This run uses the IHP SG13G2 PDK with a modified .lib file. The gates' delay, capacitance and power values were changed, so the results differ from those of the original IHP SG13G2. The other PDK files (.lef, .gds, wire RC) are unchanged.

**config.mk**
```make
export PLATFORM = ihp-sg13g2
export DESIGN_NAME = clk_switch_ctrl
export DESIGN_NICKNAME = d
export VERILOG_FILES = /design/src/rtl/clk_switch_ctrl_pkg.sv /design/src/rtl/clk_alive_mon.sv /design/src/rtl/clk_switch_ctrl.sv
export SDC_FILE = /design/constraint.sdc
export NUM_CORES = 1
export LEC_CHECK = 0
export CAP_MARGIN = 20
export CORE_UTILIZATION = 55
export CTS_CLUSTER_DIAMETER = 30
export DETAILED_ROUTE_END_ITERATION = 7
export DONT_BUFFER_PORTS = 1
export GPL_TIMING_DRIVEN = 0
export LIB_FILES = /design/modified/sg13g2_stdcell_typ_1p20V_25C.lib
export PLACE_DENSITY = 0.82
export SLEW_MARGIN = 40
export SYNTH_ARGS = -nofsm -noshare
export SYNTH_HDL_FRONTEND = slang
export SYNTH_SLANG_ARGS = --single-unit
```
**constraint.sdc**
```tcl
create_clock -name clk1 -period 1.2 [get_ports clk1]
set_input_delay 0.3 -clock clk1 [delete_from_list [all_inputs] [get_ports clk1]]
set_output_delay 0.3 -clock clk1 [all_outputs]
set_load 0.005 [all_outputs]
```
**src/rtl/clk_switch_ctrl_pkg.sv**
```systemverilog
// Shared types and constants for the clock-switch sequencer.
//   state_t   : sequencer states
//   SEL_CLK1  : select value that routes clk1 to the mux output
//   SEL_CLK2  : select value that routes clk2 to the mux output
package clk_switch_ctrl_pkg;

  typedef enum logic [2:0] {
    IDLE   = 3'd0,
    CHECK  = 3'd1,
    SWITCH = 3'd2,
    SETTLE = 3'd3,
    DONE   = 3'd4
  } state_t;

  localparam logic SEL_CLK1 = 1'b1;
  localparam logic SEL_CLK2 = 1'b0;

endpackage

```
**src/rtl/clk_alive_mon.sv**
```systemverilog
// clk2 liveness monitor: synchronizes clk2 (sampled as data) into the clk1
// domain and counts its transitions while enabled.
//   clk1      in   sampling clock
//   rstn      in   asynchronous active-low reset
//   clk2_mon  in   clk2 routed as data
//   clear     in   holds the edge counter at zero
//   edge_cnt  out  saturating count of synchronized clk2 transitions
//   pass      out  edge_cnt has reached MIN_EDGES
module clk_alive_mon #(
  parameter int CNT_W     = 8,
  parameter int MIN_EDGES = 4
) (
  input  logic             clk1,
  input  logic             rstn,
  input  logic             clk2_mon,
  input  logic             clear,
  output logic [CNT_W-1:0] edge_cnt,
  output logic             pass
);

  localparam logic [CNT_W-1:0] MIN_EDGES_W = CNT_W'(MIN_EDGES);

  logic             sync1_reg;
  logic             sync2_reg;
  logic             hist_reg;
  logic [CNT_W-1:0] edge_cnt_reg;
  logic             toggle;

  // The synchronizer and history flop run continuously so that entering the
  // check window never produces a false transition from stale history.
  always_ff @(posedge clk1 or negedge rstn) begin
    if (!rstn) begin
      sync1_reg <= 1'b0;
      sync2_reg <= 1'b0;
      hist_reg  <= 1'b0;
    end else begin
      sync1_reg <= clk2_mon;
      sync2_reg <= sync1_reg;
      hist_reg  <= sync2_reg;
    end
  end

  assign toggle = sync2_reg ^ hist_reg;

  always_ff @(posedge clk1 or negedge rstn) begin
    if (!rstn) begin
      edge_cnt_reg <= '0;
    end else if (clear) begin
      edge_cnt_reg <= '0;
    end else if (toggle && (edge_cnt_reg != '1)) begin
      edge_cnt_reg <= edge_cnt_reg + CNT_W'(1);
    end
  end

  assign edge_cnt = edge_cnt_reg;
  assign pass     = (edge_cnt_reg >= MIN_EDGES_W);

endmodule

```
**src/rtl/clk_switch_ctrl.sv**
```systemverilog
// Sequencer for a glitch-free two-clock switch. Accepts a one-cycle request
// from the host, verifies clk2 is toggling before selecting it, drives the
// switch select, waits a settle window and reports with a one-cycle ack.
//   clk1      in   system clock (always running)
//   rstn      in   asynchronous active-low reset
//   clk2_mon  in   clk2 routed as data for the liveness check
//   req       in   one-cycle switch request
//   req_sel   in   requested clock, valid with req (1 = clk1, 0 = clk2)
//   busy      out  sequencer not idle
//   ack       out  one-cycle completion pulse
//   err       out  valid with ack: clk2 liveness check failed
//   sel_clk1  out  select to the clock switch
//   cur_sel   out  committed selection, updated with ack
module clk_switch_ctrl
  import clk_switch_ctrl_pkg::*;
#(
  parameter int SETTLE_CYCLES = 32,
  parameter int CHK_WINDOW    = 64,
  parameter int CHK_MIN_EDGES = 4,
  parameter int CNT_W         = 8
) (
  input  logic clk1,
  input  logic rstn,
  input  logic clk2_mon,
  input  logic req,
  input  logic req_sel,
  output logic busy,
  output logic ack,
  output logic err,
  output logic sel_clk1,
  output logic cur_sel
);

  localparam logic [CNT_W-1:0] WIN_LAST    = CNT_W'(CHK_WINDOW - 1);
  localparam logic [CNT_W-1:0] SETTLE_LAST = CNT_W'(SETTLE_CYCLES - 1);

  state_t           state_reg, state_next;
  logic [CNT_W-1:0] cnt_reg, cnt_next;
  logic             target_reg, target_next;
  logic             sel_reg, sel_next;
  logic             err_next;
  logic             cur_sel_reg;
  logic             ack_reg;
  logic             err_reg;
  logic             busy_reg;
  logic             alive_pass;
  logic [CNT_W-1:0] alive_edges;

  // Edge counter only runs while in CHECK, so it is zero on every entry.
  clk_alive_mon #(
    .CNT_W     (CNT_W),
    .MIN_EDGES (CHK_MIN_EDGES)
  ) u_alive_mon (
    .clk1     (clk1),
    .rstn     (rstn),
    .clk2_mon (clk2_mon),
    .clear    (state_reg != CHECK),
    .edge_cnt (alive_edges),
    .pass     (alive_pass)
  );

  always_comb begin
    state_next  = state_reg;
    cnt_next    = cnt_reg;
    target_next = target_reg;
    sel_next    = sel_reg;
    err_next    = 1'b0;
    case (state_reg)
      IDLE: begin
        if (req) begin
          target_next = req_sel;
          cnt_next    = '0;
          if (req_sel == cur_sel_reg) begin
            state_next = DONE;
          end else if (req_sel == SEL_CLK1) begin
            // clk1 is running by definition; no check needed
            state_next = SWITCH;
            sel_next   = SEL_CLK1;
          end else begin
            state_next = CHECK;
          end
        end
      end
      CHECK: begin
        // A pass seen in the last window cycle still wins over the timeout.
        if (alive_pass) begin
          state_next = SWITCH;
          sel_next   = target_reg;
          cnt_next   = '0;
        end else if (cnt_reg == WIN_LAST) begin
          state_next = DONE;
          err_next   = 1'b1;
        end else begin
          cnt_next = cnt_reg + CNT_W'(1);
        end
      end
      SWITCH: begin
        state_next = SETTLE;
        cnt_next   = '0;
      end
      SETTLE: begin
        if (cnt_reg == SETTLE_LAST) begin
          state_next = DONE;
        end else begin
          cnt_next = cnt_reg + CNT_W'(1);
        end
      end
      DONE: begin
        state_next = IDLE;
      end
      default: begin
        state_next = IDLE;
      end
    endcase
  end

  // Outputs are registered from next-state values so they line up with the
  // state they describe rather than lagging it by a cycle.
  always_ff @(posedge clk1 or negedge rstn) begin
    if (!rstn) begin
      state_reg   <= IDLE;
      cnt_reg     <= '0;
      target_reg  <= SEL_CLK1;
      sel_reg     <= SEL_CLK1;
      cur_sel_reg <= SEL_CLK1;
      ack_reg     <= 1'b0;
      err_reg     <= 1'b0;
      busy_reg    <= 1'b0;
    end else begin
      state_reg  <= state_next;
      cnt_reg    <= cnt_next;
      target_reg <= target_next;
      sel_reg    <= sel_next;
      ack_reg    <= (state_next == DONE);
      err_reg    <= err_next;
      busy_reg   <= (state_next != IDLE);
      if (state_next == DONE) begin
        cur_sel_reg <= sel_reg;
      end
    end
  end

  assign busy     = busy_reg;
  assign ack      = ack_reg;
  assign err      = err_reg;
  assign sel_clk1 = sel_reg;
  assign cur_sel  = cur_sel_reg;

endmodule

```
**ihp-sg13g2_excerpts/config.mk**
```make
# Some lines of ihp-sg13g2/config.mk
# The design's config.mk overrides what is set with ?=.
export DONT_USE_CELLS += \
sg13g2_lgcp_1 \
sg13g2_sighold \
sg13g2_slgcp_1 \
sg13g2_dfrbp_2
export IO_PLACER_V ?= Metal2
export IO_PLACER_H ?= Metal3
export MIN_ROUTING_LAYER    ?= Metal2
export MAX_ROUTING_LAYER    ?= Metal5
```
**ihp-sg13g2_excerpts/tech.lef**
```lef
# Some lines of ihp-sg13g2/lef/sg13g2_tech.lef
LAYER Metal1
  TYPE ROUTING ;
  DIRECTION HORIZONTAL ;
  PITCH 0.42 ;
  WIDTH 0.16 ;
END Metal1
LAYER Metal2
  TYPE ROUTING ;
  DIRECTION VERTICAL ;
  PITCH 0.48 ;
  WIDTH 0.20 ;
END Metal2
LAYER Metal3
  TYPE ROUTING ;
  DIRECTION HORIZONTAL ;
  PITCH 0.42 ;
  WIDTH 0.20 ;
END Metal3
LAYER Metal4
  TYPE ROUTING ;
  DIRECTION VERTICAL ;
  PITCH 0.48 ;
  WIDTH 0.20 ;
END Metal4
LAYER Metal5
  TYPE ROUTING ;
  DIRECTION HORIZONTAL ;
  PITCH 0.42 ;
  WIDTH 0.20 ;
END Metal5
# Some lines of ihp-sg13g2/lef/sg13g2_stdcell.lef
SITE CoreSite
  CLASS CORE ;
  SIZE 0.48 BY 3.78 ;
END CoreSite
```
**ihp-sg13g2_excerpts/setRC.tcl**
```tcl
# Some lines of ihp-sg13g2/setRC.tcl
# Resistance in kohm and capacitance in pF, per um of wire. Final timing uses extracted values instead.
set_layer_rc -layer Metal2 -resistance 2.53519E-03 -capacitance 1.69121E-04
set_layer_rc -layer Metal3 -resistance 1.54329E-03 -capacitance 1.82832E-04
set_layer_rc -layer Metal4 -resistance 6.31424E-04 -capacitance 1.66454E-04
set_layer_rc -layer Metal5 -resistance 6.84051E-04 -capacitance 8.57431E-05
set_wire_rc -signal -resistance 2.07259E-03 -capacitance 1.73072E-04
set_wire_rc -clock -resistance 2.48603E-03 -capacitance 1.44812E-04
```
**ihp-sg13g2_excerpts/modified/cells.lib**
```liberty
/* Modified .lib (not the original IHP SG13G2 values) */
/* An excerpt, not the whole library; the values are the modified ones that the flow read. It holds,
   for a selection of cell families, the type with the most instances after synthesis of the first
   run. Some cells of the worst setup path after synthesis of the first run are included. Delay
   tables are given for some arcs of that path, cut to the rows and columns near its slews and
   loads. Where several tables fit an arc's edges, the slowest sets its delay; tables that set no
   delay on this path are left out. Further tables are examples, with their first few index points
   only. Everything else is left out. */
/* /design/modified/sg13g2_stdcell_typ_1p20V_25C.lib (modified) */
library (sg13g2_stdcell_typ_1p20V_25C) {
  delay_model : table_lookup;
  capacitive_load_unit (1,pf);
  leakage_power_unit : "1pW";
  time_unit : "1ns";
  voltage_unit : "1V";
  nom_voltage : 1.2;
  power_lut_template (POWER_7x7ds1) {
    variable_1 : input_transition_time;
    variable_2 : total_output_net_capacitance;
  }
  lu_table_template (TIMING_DELAY_7x7ds1) {
    variable_1 : input_net_transition;
    variable_2 : total_output_net_capacitance;
  }
  power_lut_template (passive_POWER_7x1ds1) {
    variable_1 : input_transition_time;
  }
  cell (sg13g2_a21oi_1) {
    area : 9.072;
    cell_leakage_power : 250.705;
    pin (Y) {
      direction : "output";
      function : "!((A1*A2)+B1)";
      max_capacitance : 0.3;
    }
    pin (A1) {
      direction : "input";
      capacitance : 0.00322489;
    }
    pin (A2) {
      direction : "input";
      capacitance : 0.00326295;
    }
    pin (B1) {
      direction : "input";
      capacitance : 0.00307977;
    }
  }
  cell (sg13g2_a221oi_1) {
    area : 14.5152;
    pin (Y) {
      direction : "output";
      function : "!((A1*A2)+(B1*B2)+C1)";
      max_capacitance : 0.3;
      timing () {
        related_pin : "A2";
        timing_sense : negative_unate;
        timing_type : combinational;
        when : "(A1 * !B1 * !B2 * !C1)";
        cell_fall (TIMING_DELAY_7x7ds1) {
          index_1 ("0.174, 0.3294");
          index_2 ("0.001, 0.0234");
          values ( \
            "0.116557, 0.235118", \
            "0.153666, 0.293534" \
          );
        }
      }
    }
    pin (A1) {
      direction : "input";
      capacitance : 0.00317421;
    }
    pin (A2) {
      direction : "input";
      capacitance : 0.00321264;
    }
    pin (B1) {
      direction : "input";
      capacitance : 0.00312925;
    }
    pin (B2) {
      direction : "input";
      capacitance : 0.00323203;
    }
    pin (C1) {
      direction : "input";
      capacitance : 0.00305581;
    }
  }
  cell (sg13g2_and2_1) {
    area : 9.072;
    cell_leakage_power : 174.765;
    pin (X) {
      direction : "output";
      function : "(A*B)";
      max_capacitance : 0.3;
      timing () {
        related_pin : "A";
        timing_sense : positive_unate;
        timing_type : combinational;
        cell_rise (TIMING_DELAY_7x7ds1) {
          index_1 ("0.0186, 0.0966");
          index_2 ("0.001, 0.0234, 0.039");
          values ( \
            "0.0749162, 0.152643, 0.202027", \
            "0.111291, 0.190117, 0.239415" \
          );
        }
      }
    }
    pin (A) {
      direction : "input";
      capacitance : 0.00269511;
    }
    pin (B) {
      direction : "input";
      capacitance : 0.00268829;
    }
  }
  cell (sg13g2_buf_2) {
    area : 9.072;
    cell_leakage_power : 355.828;
    pin (X) {
      direction : "output";
      function : "A";
      max_capacitance : 0.6;
      timing () {
        related_pin : "A";
        timing_sense : positive_unate;
        timing_type : combinational;
        cell_rise (TIMING_DELAY_7x7ds1) {
          index_1 ("0.0186, 0.0966");
          index_2 ("0.001, 0.0468, 0.078");
          values ( \
            "0.0734495, 0.165325, 0.222657", \
            "0.122496, 0.215787, 0.273056" \
          );
        }
      }
    }
    pin (A) {
      direction : "input";
      capacitance : 0.0028288;
    }
  }
  cell (sg13g2_dfrbpq_1) {
    area : 48.9888;
    cell_leakage_power : 602.409;
    pin (Q) {
      direction : "output";
      function : "IQ";
      max_capacitance : 0.3;
      timing () {
        related_pin : "CLK";
        timing_sense : non_unate;
        timing_type : rising_edge;
        cell_fall (TIMING_DELAY_7x7ds1) {
          index_1 ("0.0186, 0.0966");
          index_2 ("0.001, 0.0234");
          values ( \
            "0.157371, 0.2133", \
            "0.195732, 0.25179" \
          );
        }
      }
    }
    pin (CLK) {
      direction : "input";
      capacitance : 0.00296356;
      internal_power () {
        rise_power (passive_POWER_7x1ds1) {
          index_1 ("0.0186, 0.0966");
          values ( \
            "0.00894791, 0.00863501" \
          );
        }
      }
    }
    pin (D) {
      direction : "input";
      capacitance : 0.00151899;
    }
    pin (RESET_B) {
      direction : "input";
      capacitance : 0.00544273;
    }
    ff (IQ,IQN) {
      clear : "RESET_B'";
      clocked_on : "CLK";
      next_state : "D";
    }
  }
  cell (sg13g2_inv_1) {
    area : 5.4432;
    cell_leakage_power : 91.9847;
    pin (Y) {
      direction : "output";
      function : "!(A)";
      max_capacitance : 0.3;
      timing () {
        related_pin : "A";
        timing_sense : negative_unate;
        timing_type : combinational;
        cell_rise (TIMING_DELAY_7x7ds1) {
          index_1 ("0.0186, 0.0966, 0.174");
          index_2 ("0.001, 0.0234, 0.039");
          values ( \
            "0.0232381, 0.0959335, 0.144795", \
            "0.0450117, 0.143938, 0.194746", \
            "0.055889, 0.181964, 0.238698" \
          );
        }
      }
    }
    pin (A) {
      direction : "input";
      capacitance : 0.00260938;
    }
  }
  cell (sg13g2_mux2_1) {
    area : 18.144;
    cell_leakage_power : 374.435;
    pin (X) {
      direction : "output";
      function : "(!S*A0)+(S*A1)";
      max_capacitance : 0.3;
      timing () {
        related_pin : "A0";
        timing_sense : positive_unate;
        timing_type : combinational;
        cell_rise (TIMING_DELAY_7x7ds1) {
          index_1 ("0.0186, 0.0966, 0.174");
          index_2 ("0.001, 0.0234, 0.039");
          values ( \
            "0.080873, 0.153164, 0.198604", \
            "0.117227, 0.189858, 0.235397", \
            "0.141965, 0.215511, 0.261196" \
          );
        }
      }
    }
    pin (A0) {
      direction : "input";
      capacitance : 0.00350349;
    }
    pin (A1) {
      direction : "input";
      capacitance : 0.00363461;
    }
    pin (S) {
      direction : "input";
      capacitance : 0.00636339;
    }
  }
  cell (sg13g2_nand2_1) {
    area : 7.2576;
    cell_leakage_power : 135.68;
    pin (Y) {
      direction : "output";
      function : "!(A*B)";
      max_capacitance : 0.3;
    }
    pin (A) {
      direction : "input";
      capacitance : 0.00265506;
    }
    pin (B) {
      direction : "input";
      capacitance : 0.00273987;
    }
  }
  cell (sg13g2_nand2b_1) {
    area : 9.072;
    pin (Y) {
      direction : "output";
      function : "!(!A_N*B)";
      max_capacitance : 0.3;
      timing () {
        related_pin : "A_N";
        timing_sense : positive_unate;
        timing_type : combinational;
        cell_fall (TIMING_DELAY_7x7ds1) {
          index_1 ("0.0186, 0.0966, 0.174");
          index_2 ("0.001, 0.0234, 0.039");
          values ( \
            "0.0889634, 0.225334, 0.316326", \
            "0.134699, 0.271912, 0.363122", \
            "0.163073, 0.300708, 0.391921" \
          );
        }
      }
    }
    pin (A_N) {
      direction : "input";
      capacitance : 0.00206281;
    }
    pin (B) {
      direction : "input";
      capacitance : 0.00278334;
    }
  }
  cell (sg13g2_nor3_1) {
    area : 9.072;
    cell_leakage_power : 186.365;
    pin (Y) {
      direction : "output";
      function : "!(A+B+C)";
      max_capacitance : 0.3;
      internal_power () {
        related_pin : "C";
        rise_power (POWER_7x7ds1) {
          index_1 ("0.0186, 0.0966, 0.174");
          index_2 ("0.001, 0.0234");
          values ( \
            "0.00233686, 0.00259391", \
            "0.00223066, 0.00242514", \
            "0.00232331, 0.00238127" \
          );
        }
      }
    }
    pin (A) {
      direction : "input";
      capacitance : 0.00325186;
    }
    pin (B) {
      direction : "input";
      capacitance : 0.00326404;
    }
    pin (C) {
      direction : "input";
      capacitance : 0.00313066;
    }
  }
  cell (sg13g2_nor4_2) {
    area : 21.7728;
    pin (Y) {
      direction : "output";
      function : "!(A+B+C+D)";
      max_capacitance : 0.6;
      timing () {
        related_pin : "B";
        timing_sense : negative_unate;
        timing_type : combinational;
        cell_rise (TIMING_DELAY_7x7ds1) {
          index_1 ("0.0966, 0.174, 0.3294");
          index_2 ("0.001, 0.0468, 0.078");
          values ( \
            "0.130454, 0.403829, 0.586863", \
            "0.146801, 0.424851, 0.608272", \
            "0.169325, 0.464713, 0.649121" \
          );
        }
      }
    }
    pin (A) {
      direction : "input";
      capacitance : 0.00621959;
    }
    pin (B) {
      direction : "input";
      capacitance : 0.00617453;
    }
    pin (C) {
      direction : "input";
      capacitance : 0.00612582;
    }
    pin (D) {
      direction : "input";
      capacitance : 0.00597669;
    }
  }
  cell (sg13g2_o21ai_1) {
    area : 9.072;
    cell_leakage_power : 297.604;
    pin (Y) {
      direction : "output";
      function : "!((A1+A2)*B1)";
      max_capacitance : 0.3;
      timing () {
        related_pin : "B1";
        timing_sense : negative_unate;
        timing_type : combinational;
        when : "(!A1 * A2)";
        cell_rise (TIMING_DELAY_7x7ds1) {
          index_1 ("0.0186, 0.0966");
          index_2 ("0.001, 0.0234");
          values ( \
            "0.0235902, 0.0934767", \
            "0.0449928, 0.13253" \
          );
        }
      }
      internal_power () {
        related_pin : "B1";
        rise_power (POWER_7x7ds1) {
          index_1 ("0.0186, 0.0966, 0.174");
          index_2 ("0.001, 0.0234");
          values ( \
            "0.00150174, 0.00195714", \
            "0.00136574, 0.00174785", \
            "0.00149723, 0.00161957" \
          );
        }
      }
    }
    pin (A1) {
      direction : "input";
      capacitance : 0.00418072;
    }
    pin (A2) {
      direction : "input";
      capacitance : 0.00414234;
    }
    pin (B1) {
      direction : "input";
      capacitance : 0.00397994;
    }
  }
  cell (sg13g2_or2_1) {
    area : 9.072;
    cell_leakage_power : 164.3;
    pin (X) {
      direction : "output";
      function : "(A+B)";
      max_capacitance : 0.3;
    }
    pin (A) {
      direction : "input";
      capacitance : 0.0025675;
    }
    pin (B) {
      direction : "input";
      capacitance : 0.002389;
    }
  }
  cell (sg13g2_or4_1) {
    area : 14.5152;
    pin (X) {
      direction : "output";
      function : "(A+B+C+D)";
      max_capacitance : 0.3;
      timing () {
        related_pin : "A";
        timing_sense : positive_unate;
        timing_type : combinational;
        cell_fall (TIMING_DELAY_7x7ds1) {
          index_1 ("0.0186, 0.0966, 0.174");
          index_2 ("0.001, 0.0234");
          values ( \
            "0.232906, 0.341615", \
            "0.265638, 0.37432", \
            "0.289249, 0.398714" \
          );
        }
      }
    }
    pin (A) {
      direction : "input";
      capacitance : 0.00269136;
    }
    pin (B) {
      direction : "input";
      capacitance : 0.00259704;
    }
    pin (C) {
      direction : "input";
      capacitance : 0.00256297;
    }
    pin (D) {
      direction : "input";
      capacitance : 0.00247758;
    }
  }
  cell (sg13g2_xor2_1) {
    area : 14.5152;
    cell_leakage_power : 260.592;
    pin (X) {
      direction : "output";
      function : "(A^B)";
      max_capacitance : 0.3;
      timing () {
        related_pin : "A";
        timing_sense : non_unate;
        timing_type : combinational;
        cell_rise (TIMING_DELAY_7x7ds1) {
          index_1 ("0.0186, 0.0966");
          index_2 ("0.001, 0.0234, 0.039");
          values ( \
            "0.0763441, 0.247867, 0.365343", \
            "0.113541, 0.290897, 0.408755" \
          );
        }
      }
    }
    pin (A) {
      direction : "input";
      capacitance : 0.00626234;
    }
    pin (B) {
      direction : "input";
      capacitance : 0.00559781;
    }
  }
}
```
Results with the modified .lib:
# After elaboration in Yosys (flattened, before gate mapping)
# Cells that the tools add are included.
# word_totals
reg_bits	28
inputBits	5
out_inout_bits	5
# classes
n_addsub	2
magnitude_cmp	1
n_eq_ne	15
n_mux	22
n_bitwise	1
reduce_logical	9
# ops
op	count
8-bit two-way mux	6
8-bit one-hot mux with 4 select lines	1
8-bit by 1-bit adder with 8-bit output, second input constant	2
3-bit two-way mux	5
3-bit one-hot mux with 4 select lines	1
2-bit != test, second input constant	5
8-bit by 5-bit == test with 1-bit output, second input constant	1
8-bit by 6-bit == test with 1-bit output, second input constant	1
8-bit by 3-bit greater-or-equal comparator with 1-bit output, second input constant	1
8-bit != test, second input constant	1
1-bit two-way mux	7
3-bit by 2-bit == test with 1-bit output, second input constant	2
5-bit AND reduction	1
4-bit AND reduction	1
2-bit nonzero test	2
4-bit nonzero test	1
3-bit by 1-bit == test with 1-bit output, second input constant	1
3-bit == test, second input constant	1
3-bit logical NOT	1
3-bit by 1-bit != test with 1-bit output, second input constant	1
3-bit != test, second input constant	1
3-bit nonzero test	1
2-bit two-way mux	1
1-bit one-hot mux with 2 select lines	1
4 further kinds	4

# Depth between registers and ports, before layout
# Gate-level depths: netlist of the first run.
# depth
depth_word	5
depth_mapped	6
mapped_depth_nobuf	6

# By module
# Synthesis of the first run repeated with hierarchy kept, for this count alone.
# unflattened
hier_cells	159
hier_area_um2	2580.0
# modules_own_cells
mod	instances	cells_each	area_each_um2
clk_switch_ctrl	1	107	1607.4
clk_alive_mon	1	52	972.5

# Worst setup path after synthesis of the first run
# No wires, ideal clock.
# synth_path
path_kind	flip-flop to flip-flop
start	reg u_alive_mon.edge_cnt_reg[2] (netlist: u_alive_mon.edge_cnt[2])
end	reg cnt_reg[2]
setup_time_ps	130
t_arrival_ps	1144
required_ps	1070
path_slack_ps	-74
stages_incl_launch_ff	6
path_cell_list	dfrbpq_1 or4_1 nor4_2 a221oi_1 nand2b_1 o21ai_1
# synth_between
elab_chain_len	3
elab_cells_between_ends	5
cone_classes	1 x order compare; 1 x eq/ne; 2 x mux; 1 x reduce/logical
# synth_lines
element	line_no	source
from (decl)	clk_alive_mon.sv:26	logic [CNT_W-1:0] edge_cnt_reg;
from (signal assigned)	clk_alive_mon.sv:51	edge_cnt_reg <= edge_cnt_reg + CNT_W'(1);
8-bit by 3-bit greater-or-equal comparator with 1-bit output (*)	clk_alive_mon.sv:56	assign pass = (edge_cnt_reg >= MIN_EDGES_W);
3-bit != test (no line) or 8-bit two-way mux (tied branches)	-	
4-bit AND reduction (no line) or 8-bit one-hot mux with 4 select lines (tied branches)	-	
to (signal assigned)	clk_switch_ctrl.sv:131	cnt_reg <= cnt_next;
to (decl)	clk_switch_ctrl.sv:38	logic [CNT_W-1:0] cnt_reg, cnt_next;
# Mark *: on every way between the ends. The rest lies on a longest branch, timed or not.
# A chain may end at the register's enable or synchronous reset.

# Worst setup path in the final report of the first run
# layout_path
start	reg u_alive_mon.edge_cnt_reg[3] (netlist: u_alive_mon.edge_cnt[3])
end	reg cnt_reg[2]
# The elaborated chain is that of the path after synthesis.

# Use of the excerpt's cells after synthesis of the first run
# synth_cells_by_type
cell	count	total_area_um2
dfrbpq_1	27	1322.7
o21ai_1	18	163.3
inv_1	13	70.8
nand2_1	12	87.1
nor3_1	10	90.7
a21oi_1	9	81.6
and2_1	7	63.5
nand2b_1	6	54.4
or2_1	4	36.3
or4_1	2	29.0
xor2_1	2	29.0
nor4_2	1	21.8
mux2_1	1	18.1
a221oi_1	1	14.5
buf_2	1	9.1
other types (15)	45	484.3
total	159	2576.3

# Slew, load and delay along the worst setup path after synthesis of the first run
# No wires, ideal clock.
# synth_path_start
path_kind	flip-flop to flip-flop
launch_clk_at_ns	0.0000
# synth_path_arcs
cell	pins	edge_in_out	input_transition_ns	load_pF	cell_delay_ns	t_out_ns
dfrbpq_1	CLK to Q	rise to fall	0.0000	0.0204	0.1968	0.1968
or4_1	A to X	fall to fall	0.0717	0.0168	0.3317	0.5284
nor4_2	B to Y	fall to rise	0.1075	0.0124	0.2008	0.7293
a221oi_1	A2 to Y	rise to fall	0.1773	0.0169	0.2018	0.9311
nand2b_1	A_N to Y	fall to fall	0.1612	0.0039	0.1760	1.1071
o21ai_1	B1 to Y	fall to rise	0.0603	0.0015	0.0368	1.1439
# synth_capture
t_arrival_ns	1.1439
required_ns	1.0697
path_slack_ns	-0.0742

Results with the modified .lib:
==> impl_metrics.env, run 1 <==
export IMPL_status="finished with violations"
export IMPL_violations="negative setup slack"
export IMPL_setup_tns_ps=-1450
export IMPL_syn_nets=164
export IMPL_grt_pass1_vias=1194
export IMPL_antenna_found_initial=0
export IMPL_core_area_um2=4380
export IMPL_crit_type="reg -> reg"
export IMPL_final_hold_violation_count=0
export IMPL_maxSlewHeadroom=0.862
export IMPL_period_needed_ps=1380
export IMPL_clk_latency_ps=280
export IMPL_endpoint_kind="flip-flop"
export IMPL_setup_ws_ps=-177
export IMPL_required_ps=1350
export IMPL_hold_class="in -> async"
export IMPL_layout_commonest_cell="buf_1"
export IMPL_wl_metal3_um=1890
export IMPL_numCtsBuffers=5
export IMPL_antenna_left=0
export IMPL_synth_area_um2=2580
export IMPL_drc=0
export IMPL_instances_no_fill=193
export IMPL_netlist_instances=159
export IMPL_htree_levels=2
export IMPL_critPathLaunchType="flip-flop"
export IMPL_ys_types=30
export IMPL_grt_pass1_wl_um=6900
export IMPL_clockBufferDepth=2
export IMPL_grt_overflow=0
export IMPL_dr_wl_metal4_um=270
export IMPL_rsz0062_at_grt="yes"
export IMPL_final_setup_skew_ps=9.98
export IMPL_peakVddDrop_v=0.00848
export IMPL_power_density_nw_per_um2=722
export IMPL_r2r_end="cnt_reg[2]"
export IMPL_diodes=0
export IMPL_r2r_start="u_alive_mon.edge_cnt[3]"
export IMPL_crit_fanout=5
export IMPL_drt_wirelength_per_cell_um=22.8
export IMPL_drive_above_1_share=0.161
export IMPL_nNetsFinal=199
export IMPL_clk_pin_slew_worst_paths_ps=100
export IMPL_cts_tree="done"
export IMPL_finalWirelength_um=4390
export IMPL_pre_cts_ws_ps=-246
export IMPL_routabilityCongestion=0.473
export IMPL_areaGrowthSynthToFinish_pct=13.5
export IMPL_post_route_period_util=1.15
export IMPL_p_leak_nw=195
export IMPL_firstDrtPassIters=4
export IMPL_vias=1309
export IMPL_rrSetupSlack_ps=-180
export IMPL_die_area_um2=10700
export IMPL_synth_avg_cell_area_um2=16.2
export IMPL_n_tap_cell=0
export IMPL_dominantRegCellSynth="dfrbpq_1"
export IMPL_wl_metal2_um=2230
export IMPL_ys_warn_count=1
export IMPL_die_w_um=103
export IMPL_cts_sinks=27
export IMPL_start_util=0.588
export IMPL_cap_violations=0
export IMPL_io_pin_count=10
export IMPL_fp_row_count=17
export IMPL_fill_cells=207
export IMPL_worst_pin_slew_ps=347
export IMPL_mostFrequentLayoutCells="buf_1 (24), dfrbpq_1 (19), o21ai_1 (18), inv_1 (13), nand2_1 (11)"
export IMPL_vias_per_cell=6.78
export IMPL_reg2reg_depth=5
export IMPL_place_inst=159
export IMPL_grt_usage=0.0577
export IMPL_grt_max_degree=28
export IMPL_synth_seq_cells=27
export IMPL_drtIter0Drc=84
export IMPL_max_freq_mhz=726
export IMPL_synth_seq_area_share=0.513
export IMPL_io_buffers=0
export IMPL_setup_viol=13
export IMPL_drv_fanout=0
export IMPL_dp_hpwl_um=2870
export IMPL_cts_root_buf="buf_2"
export IMPL_drv_slew=0
export IMPL_die_h_um=103
export IMPL_worstPathArrival_ps=1530
[timing repair]
item / 4_1_cts / 5_1_grt
setup endpoints to repair: 15 / 20
resized for setup: 12 / 5
pin swaps: 12 / 10
gates cloned: 0 / 0
hold buffers: 0 / 1
hold endpoints to repair: 0 / 1
setup buffers: 13 / 14
[metrics by stage]
step	total power, W	hold slack, ps	area [um2]	util
2_1_floorplan	0.00159	188	2580	-
3_3_place_gp	0.00168	195	2580	0.589
3_5_place_dp	0.00172	190	2580	0.589
4_1_cts	0.00205	31.5	2780	0.635
5_1_grt	0.00223	64.6	2920	0.668
6_report	0.00211	105	2920	0.668
[worst max-delay path, cell delays in order, from the launching register on]
cell,delay [ps]
dfrbpq_2,220
or4_1,350
nor4_2,210
a221oi_1,240
nand2b_1,190
o21ai_1,50
[logic make-up (layout without fill, tap and decap cells)]
kind of cell    after synthesis  count (layout)  synth area share
compound gates               35              35             0.133
xor+xnor                      3               3            0.0169
buf+inv                      14              48            0.0310
flops                        27              27             0.513
mux                           1               1           0.00704
simple gates                 79              79             0.299
[synthesized netlist by cell type, types with 2 or more instances]
library cell  instances  area share
nor3_1               10       0.035
nor4_1                3       0.013
dfrbpq_1             27        0.51
nand4_1               4       0.017
nand3_1               6       0.021
nand2b_1              6       0.021
inv_1                13       0.027
o21ai_1              18       0.063
a22oi_1               3       0.013
nor2b_1               2      0.0070
and3_1                2      0.0099
or4_1                 2       0.011
nand3b_1              2      0.0099
a21o_1                4       0.020
and4_1                4       0.023
nor2_1               10       0.028
or2_1                 4       0.014
xor2_1                2       0.011
a21oi_1               9       0.032
nand2_1              12       0.034
and2_1                7       0.025
[final cells by class]
class / count / area (um2) / share of cell area
clock buffers: 6 / 54.4 / 0.0186
multi-input cells: 118 / 1220 / 0.416
inverters: 13 / 70.8 / 0.0242
repair buffers: 28 / 238 / 0.0813
flip-flops and latches: 27 / 1340 / 0.457
plain buffers: 1 / 9.07 / 0.00310
[power by group]
group          internal [W]  total, W  switching [W]
Combinational      0.000224  0.000585       0.000361
Sequential          0.00115   0.00126       0.000110
Clock             0.0000882  0.000264       0.000176
Total               0.00147   0.00211       0.000647
[worst max-delay path by stage]
stage | slack [ps] | end | startpoint
floorplan | -50 | cnt_reg[2] | u_alive_mon.edge_cnt[5]
global placement | -180 | state_reg[0] | cnt_reg[0]
detailed placement | -250 | state_reg[0] | cnt_reg[0]
CTS | -140 | cnt_reg[4] | u_alive_mon.edge_cnt[3]
global route | -270 | cnt_reg[4] | ack
finish | -180 | cnt_reg[2] | u_alive_mon.edge_cnt[3]
[routing by layer]
metal   global-route usage  share of wire  vias up
Metal2               0.146           0.51      606
Metal1                   -              -      651
Metal4             0.00273          0.061        0
Metal5                   0              0        -
Metal3              0.0896           0.43       52
Power figures use the tool's default switching activity.
==> run 2, diff against run 1 <==
--- a/config.mk
+++ b/config.mk
@@ -10,10 +10,8 @@
 export CTS_CLUSTER_DIAMETER = 30
 export DETAILED_ROUTE_END_ITERATION = 7
 export DONT_BUFFER_PORTS = 1
-export GPL_TIMING_DRIVEN = 0
 export LIB_FILES = /design/modified/sg13g2_stdcell_typ_1p20V_25C.lib
 export PLACE_DENSITY = 0.82
-export SLEW_MARGIN = 40
 export SYNTH_ARGS = -nofsm -noshare
 export SYNTH_HDL_FRONTEND = slang
 export SYNTH_SLANG_ARGS = --single-unit
Results with the modified .lib:
==> run 2 against run 1 <==
  * Critical path depth grew 1
  * Critical path type unchanged
  * Clock power up 4%
  * Sequential cell count did not move
  * Largest power group unchanged
  * The run still ends with negative setup slack unresolved
  * Via count rose by 7.0%
  * First-iteration DRC count grew 65%
  * Routed wire length rose by 9.7%
  * Power is 2.1% higher
==> impl_metrics.env, run 2 (same netlist as run 1, synthesis figures left out) <==
export IMPL_io_pin_count=10
export IMPL_power_density_nw_per_um2=705
export IMPL_antenna_left=0
export IMPL_diodes=0
export IMPL_drt_wirelength_per_cell_um=23.4
export IMPL_crit_fanout=4
export IMPL_maxSlewHeadroom=0.865
export IMPL_crit_type="reg -> reg"
export IMPL_clk_pin_slew_worst_paths_ps=110
export IMPL_cts_sinks=27
export IMPL_final_hold_violation_count=0
export IMPL_finalWirelength_um=4820
export IMPL_cts_tree="done"
export IMPL_violations="negative setup slack"
export IMPL_post_route_period_util=1.13
export IMPL_dp_hpwl_um=3220
export IMPL_reg2reg_depth=6
export IMPL_io_buffers=0
export IMPL_drtIter0Drc=139
export IMPL_hold_path_depth=1
export IMPL_cap_violations=0
export IMPL_status="finished with violations"
export IMPL_period_needed_ps=1360
export IMPL_nNetsFinal=212
export IMPL_hold_class="in -> reg"
export IMPL_vias_per_cell=6.80
export IMPL_n_tap_cell=0
export IMPL_firstDrtPassIters=4
export IMPL_routabilityCongestion=0.492
export IMPL_design_area_um2=3060
export IMPL_endpoint_kind="flip-flop"
export IMPL_start_util=0.588
export IMPL_peakVddDrop_v=0.00532
export IMPL_required_ps=1350
export IMPL_grt_overflow=0
export IMPL_layout_commonest_cell="buf_1"
export IMPL_critPathLaunchType="flip-flop"
export IMPL_drv_fanout=0
export IMPL_grt_usage=0.0629
export IMPL_setup_tns_ps=-1150
export IMPL_fp_row_count=17
export IMPL_areaGrowthSynthToFinish_pct=18.7
export IMPL_worst_pin_slew_ps=339
export IMPL_die_area_um2=10700
export IMPL_numCtsBuffers=5
export IMPL_grt_max_degree=28
export IMPL_antenna_found_initial=0
export IMPL_drv_slew=0
export IMPL_rsz0062_at_grt="yes"
export IMPL_p_leak_nw=177
export IMPL_max_freq_mhz=738
export IMPL_grt_pass1_vias=1303
export IMPL_metal2_usage=0.167
export IMPL_final_setup_skew_ps=17.2
export IMPL_grtUsagemetal3=0.0943
export IMPL_htree_levels=2
export IMPL_grtUsagemetal4=0
export IMPL_setup_ws_ps=-155
export IMPL_mostFrequentLayoutCells="buf_1 (32), dfrbpq_1 (23), o21ai_1 (18), buf_2 (14), inv_1 (13)"
export IMPL_holdWs_ps=88.9
export IMPL_vias=1401
export IMPL_top_usage_layer="Metal2"
export IMPL_clockBufferDepth=2
export IMPL_clk_latency_ps=290
export IMPL_grt_pass1_wl_um=7650
export IMPL_die_h_um=103
export IMPL_cts_root_buf="buf_2"
export IMPL_worstPathArrival_ps=1510
export IMPL_setup_viol=14
export IMPL_place_area_um2=2780
export IMPL_drive_above_1_share=0.194
export IMPL_drc=0
export IMPL_core_area_um2=4380
export IMPL_die_w_um=103
## run 2: changes by cell type in the layout (fill, tap and decap cells not counted), sizes merged
cell / previous run / this run
buf: 34 / 47
## run 2: layout make-up
type	instances	area, um2
sequential	27	1330
fill	203	1320
multi-input combinational	118	1270
timing repair buffer	42	336
inverter	13	70.8
clock buffer	6	54.4
## run 2: layer usage
layer   wire length [um]  up-vias
Metal5                14        -
Metal4               363        4
Metal3              2000       68
Metal2              2440      650
Metal1                 -      679
## run 2: worst max-delay path, cell delays in order, from the launching register on
cell and delay, ps:
dfrbpq_2 220, or4_1 340, buf_1 150, nor4_2 150, o21ai_1 130, or2_1 170
nand4_1 60
## run 2: stage by stage
stage	utilization	cells	total power [W]	setup slack (ps)
final	0.698	206	0.00216	-155
after global routing	0.698	206	0.00229	-212
after CTS	0.661	196	0.00208	-99.6
after detailed placement	0.634	186	0.00178	-61.8
after global placement	0.634	186	0.00175	-25.3
after floorplan	-	159	0.00159	-48.4
## run 2: report_power, final
| part | switching, W | internal [W] |
|---|---|---|
| registers | 0.0000867 | 0.00115 |
| logic | 0.000396 | 0.000252 |
| clock network | 0.000187 | 0.0000885 |
| total | 0.000669 | 0.00149 |
## run 2: timing repair
action | CTS | global route
pin swaps | 15 | 14
endpoints found under the setup margin | 15 | 21
gates resized for setup | 11 | 15
hold buffers | 0 | 1
hold endpoints to repair | 0 | 1
setup buffers | 4 | 9
## run 2: final timing paths
kind / start / end / slack (ps)
worst max-delay path: u_alive_mon.edge_cnt[5] / cur_sel / -160
worst min-delay path: req_sel / target_reg / 90
worst max register to register: u_alive_mon.edge_cnt[5] / cur_sel / -160
worst min register to register: u_alive_mon.sync1_reg / u_alive_mon.sync2_reg / 220
max in group asynchronous: rstn / cnt_reg[4] / 1050
min in group asynchronous: rstn / cnt_reg[5] / 110
==> run 3, diff against run 2 <==
--- a/config.mk
+++ b/config.mk
@@ -12,6 +12,7 @@
 export DONT_BUFFER_PORTS = 1
 export LIB_FILES = /design/modified/sg13g2_stdcell_typ_1p20V_25C.lib
 export PLACE_DENSITY = 0.82
+export SKIP_CTS_REPAIR_TIMING = 1
 export SYNTH_ARGS = -nofsm -noshare
 export SYNTH_HDL_FRONTEND = slang
 export SYNTH_SLANG_ARGS = --single-unit
Results with the modified .lib:
==> run 3 against run 2 <==
  * The run still ends with negative setup slack unresolved
  * Non-clock buffer count is 7 lower
  * Combinational power is 4.3% lower
  * Core utilization is 1.5 points lower
  * Fmax is 0.41% higher
  * Clock power hardly changed
  * Critical path depth stayed put
==> impl_metrics.env, run 3 (same netlist as run 1, synthesis figures left out) <==
export IMPL_fin_util=0.683
export IMPL_post_route_period_util=1.12
export IMPL_vias_per_cell=6.64
export IMPL_layout_commonest_cell="buf_1"
export IMPL_cap_violations=0
export IMPL_crit_type="reg -> reg"
export IMPL_grt_usage=0.0593
export IMPL_htree_levels=2
export IMPL_cts_tree="done"
export IMPL_peakVddDrop_v=0.00550
export IMPL_diodes=0
export IMPL_areaGrowthSynthToFinish_pct=16.1
export IMPL_clockBufferDepth=2
export IMPL_start_util=0.588
export IMPL_fp_row_count=17
export IMPL_die_area_um2=10700
export IMPL_grt_pass1_vias=1275
export IMPL_drtIter0Drc=72
export IMPL_vias=1321
export IMPL_design_area_um2=2990
export IMPL_cp_top_family="simple AND/OR/NAND/NOR gates"
export IMPL_instances_no_fill=199
export IMPL_place_inst=186
export IMPL_drv_fanout=0
export IMPL_firstDrtPassIters=4
export IMPL_crit_buf_inv=1
export IMPL_hold_path_depth=1
export IMPL_grt_max_degree=28
export IMPL_grt_overflow=0
export IMPL_crit_fanout=4
export IMPL_violations="negative setup slack"
export IMPL_p_leak_nw=186
export IMPL_cts_sinks=27
export IMPL_place_area_um2=2780
export IMPL_setup_ws_ps=-150
export IMPL_drc=0
export IMPL_fill_cells=203
export IMPL_io_pin_count=10
export IMPL_cts_root_buf="buf_2"
export IMPL_core_area_um2=4380
export IMPL_cp_depth=6
export IMPL_multi_input_area_um2=1250
export IMPL_die_w_um=103
export IMPL_drt_wirelength_per_cell_um=22.0
export IMPL_power_density_nw_per_um2=712
export IMPL_required_ps=1360
export IMPL_antenna_left=0
export IMPL_grt_pass1_wl_um=7210
export IMPL_final_hold_violation_count=0
export IMPL_drive_above_1_share=0.171
export IMPL_reg2reg_depth=6
export IMPL_period_needed_ps=1350
export IMPL_antenna_found_initial=0
export IMPL_routabilityCongestion=0.492
export IMPL_cp_slowest_cell="or4_1"
export IMPL_nNetsFinal=205
export IMPL_cp_cell_sequence="or4_1 -> buf_1 -> nor4_2 -> o21ai_1 -> or2_1 -> nand4_1"
export IMPL_mostFrequentLayoutCells="buf_1 (28), dfrbpq_1 (22), o21ai_1 (18), inv_1 (13)"
export IMPL_critPathLaunchType="flip-flop"
export IMPL_finalWirelength_um=4390
export IMPL_setup_viol=11
export IMPL_clk_latency_ps=300
export IMPL_n_tap_cell=0
export IMPL_maxSlewHeadroom=0.842
export IMPL_io_buffers=0
export IMPL_holdWs_ps=86.0
export IMPL_max_freq_mhz=741
export IMPL_worst_pin_slew_ps=397
export IMPL_endpoint_kind="flip-flop"
export IMPL_die_h_um=103
export IMPL_slowest_delay_ps=330
export IMPL_clk_pin_slew_worst_paths_ps=110
export IMPL_drv_slew=0
export IMPL_hold_class="in -> reg"
export IMPL_final_setup_skew_ps=22.4
export IMPL_setup_tns_ps=-802
export IMPL_status="finished with violations"
export IMPL_worstPathArrival_ps=1510
export IMPL_numCtsBuffers=5
export IMPL_rsz0062_at_grt="yes"
export IMPL_seq_area_um2=1330
export IMPL_dp_hpwl_um=3220
run 3: cell types whose count changed in the layout (fill, tap and decap cells not counted), sizes merged:
cell	change
buf	-7
run 3: through the flow:
step	power, W	setup slack [ps]
floorplan	0.00159	-48.4
global placement	0.00175	-25.3
detailed placement	0.00178	-61.8
CTS	0.00204	-111
global route	0.00226	-206
finish	0.00213	-150
run 3: cell type report:
class	count	share of cell area
flip-flops and latches	27	0.445
multi-input cells	118	0.417
repair buffers	35	0.0964
inverters	13	0.0237
clock buffers	6	0.0182
run 3: metal layers:
layer	track usage	vias to the layer above	share of wire	wire, um
Metal1	-	665	-	-
Metal3	0.0920	49	0.43	1900
Metal5	0	-	0	0
Metal2	0.153	607	0.53	2320
Metal4	0	0	0.037	164
run 3: where the power goes:
part           switching (W)  internal (W)
logic               0.000383      0.000236
registers          0.0000844       0.00115
clock network       0.000189     0.0000884
run 3: path summary, 6_finish.rpt:
path	startpoint	endpoint	slack, ps
min	req_sel	target_reg	90
max	u_alive_mon.edge_cnt[3]	cur_sel	-150
min reg2reg	u_alive_mon.sync1_reg	u_alive_mon.sync2_reg	220
min in group asynchronous	rstn	cnt_reg[5]	100
max in group asynchronous	rstn	cnt_reg[4]	1060
max reg2reg	u_alive_mon.edge_cnt[3]	cur_sel	-150
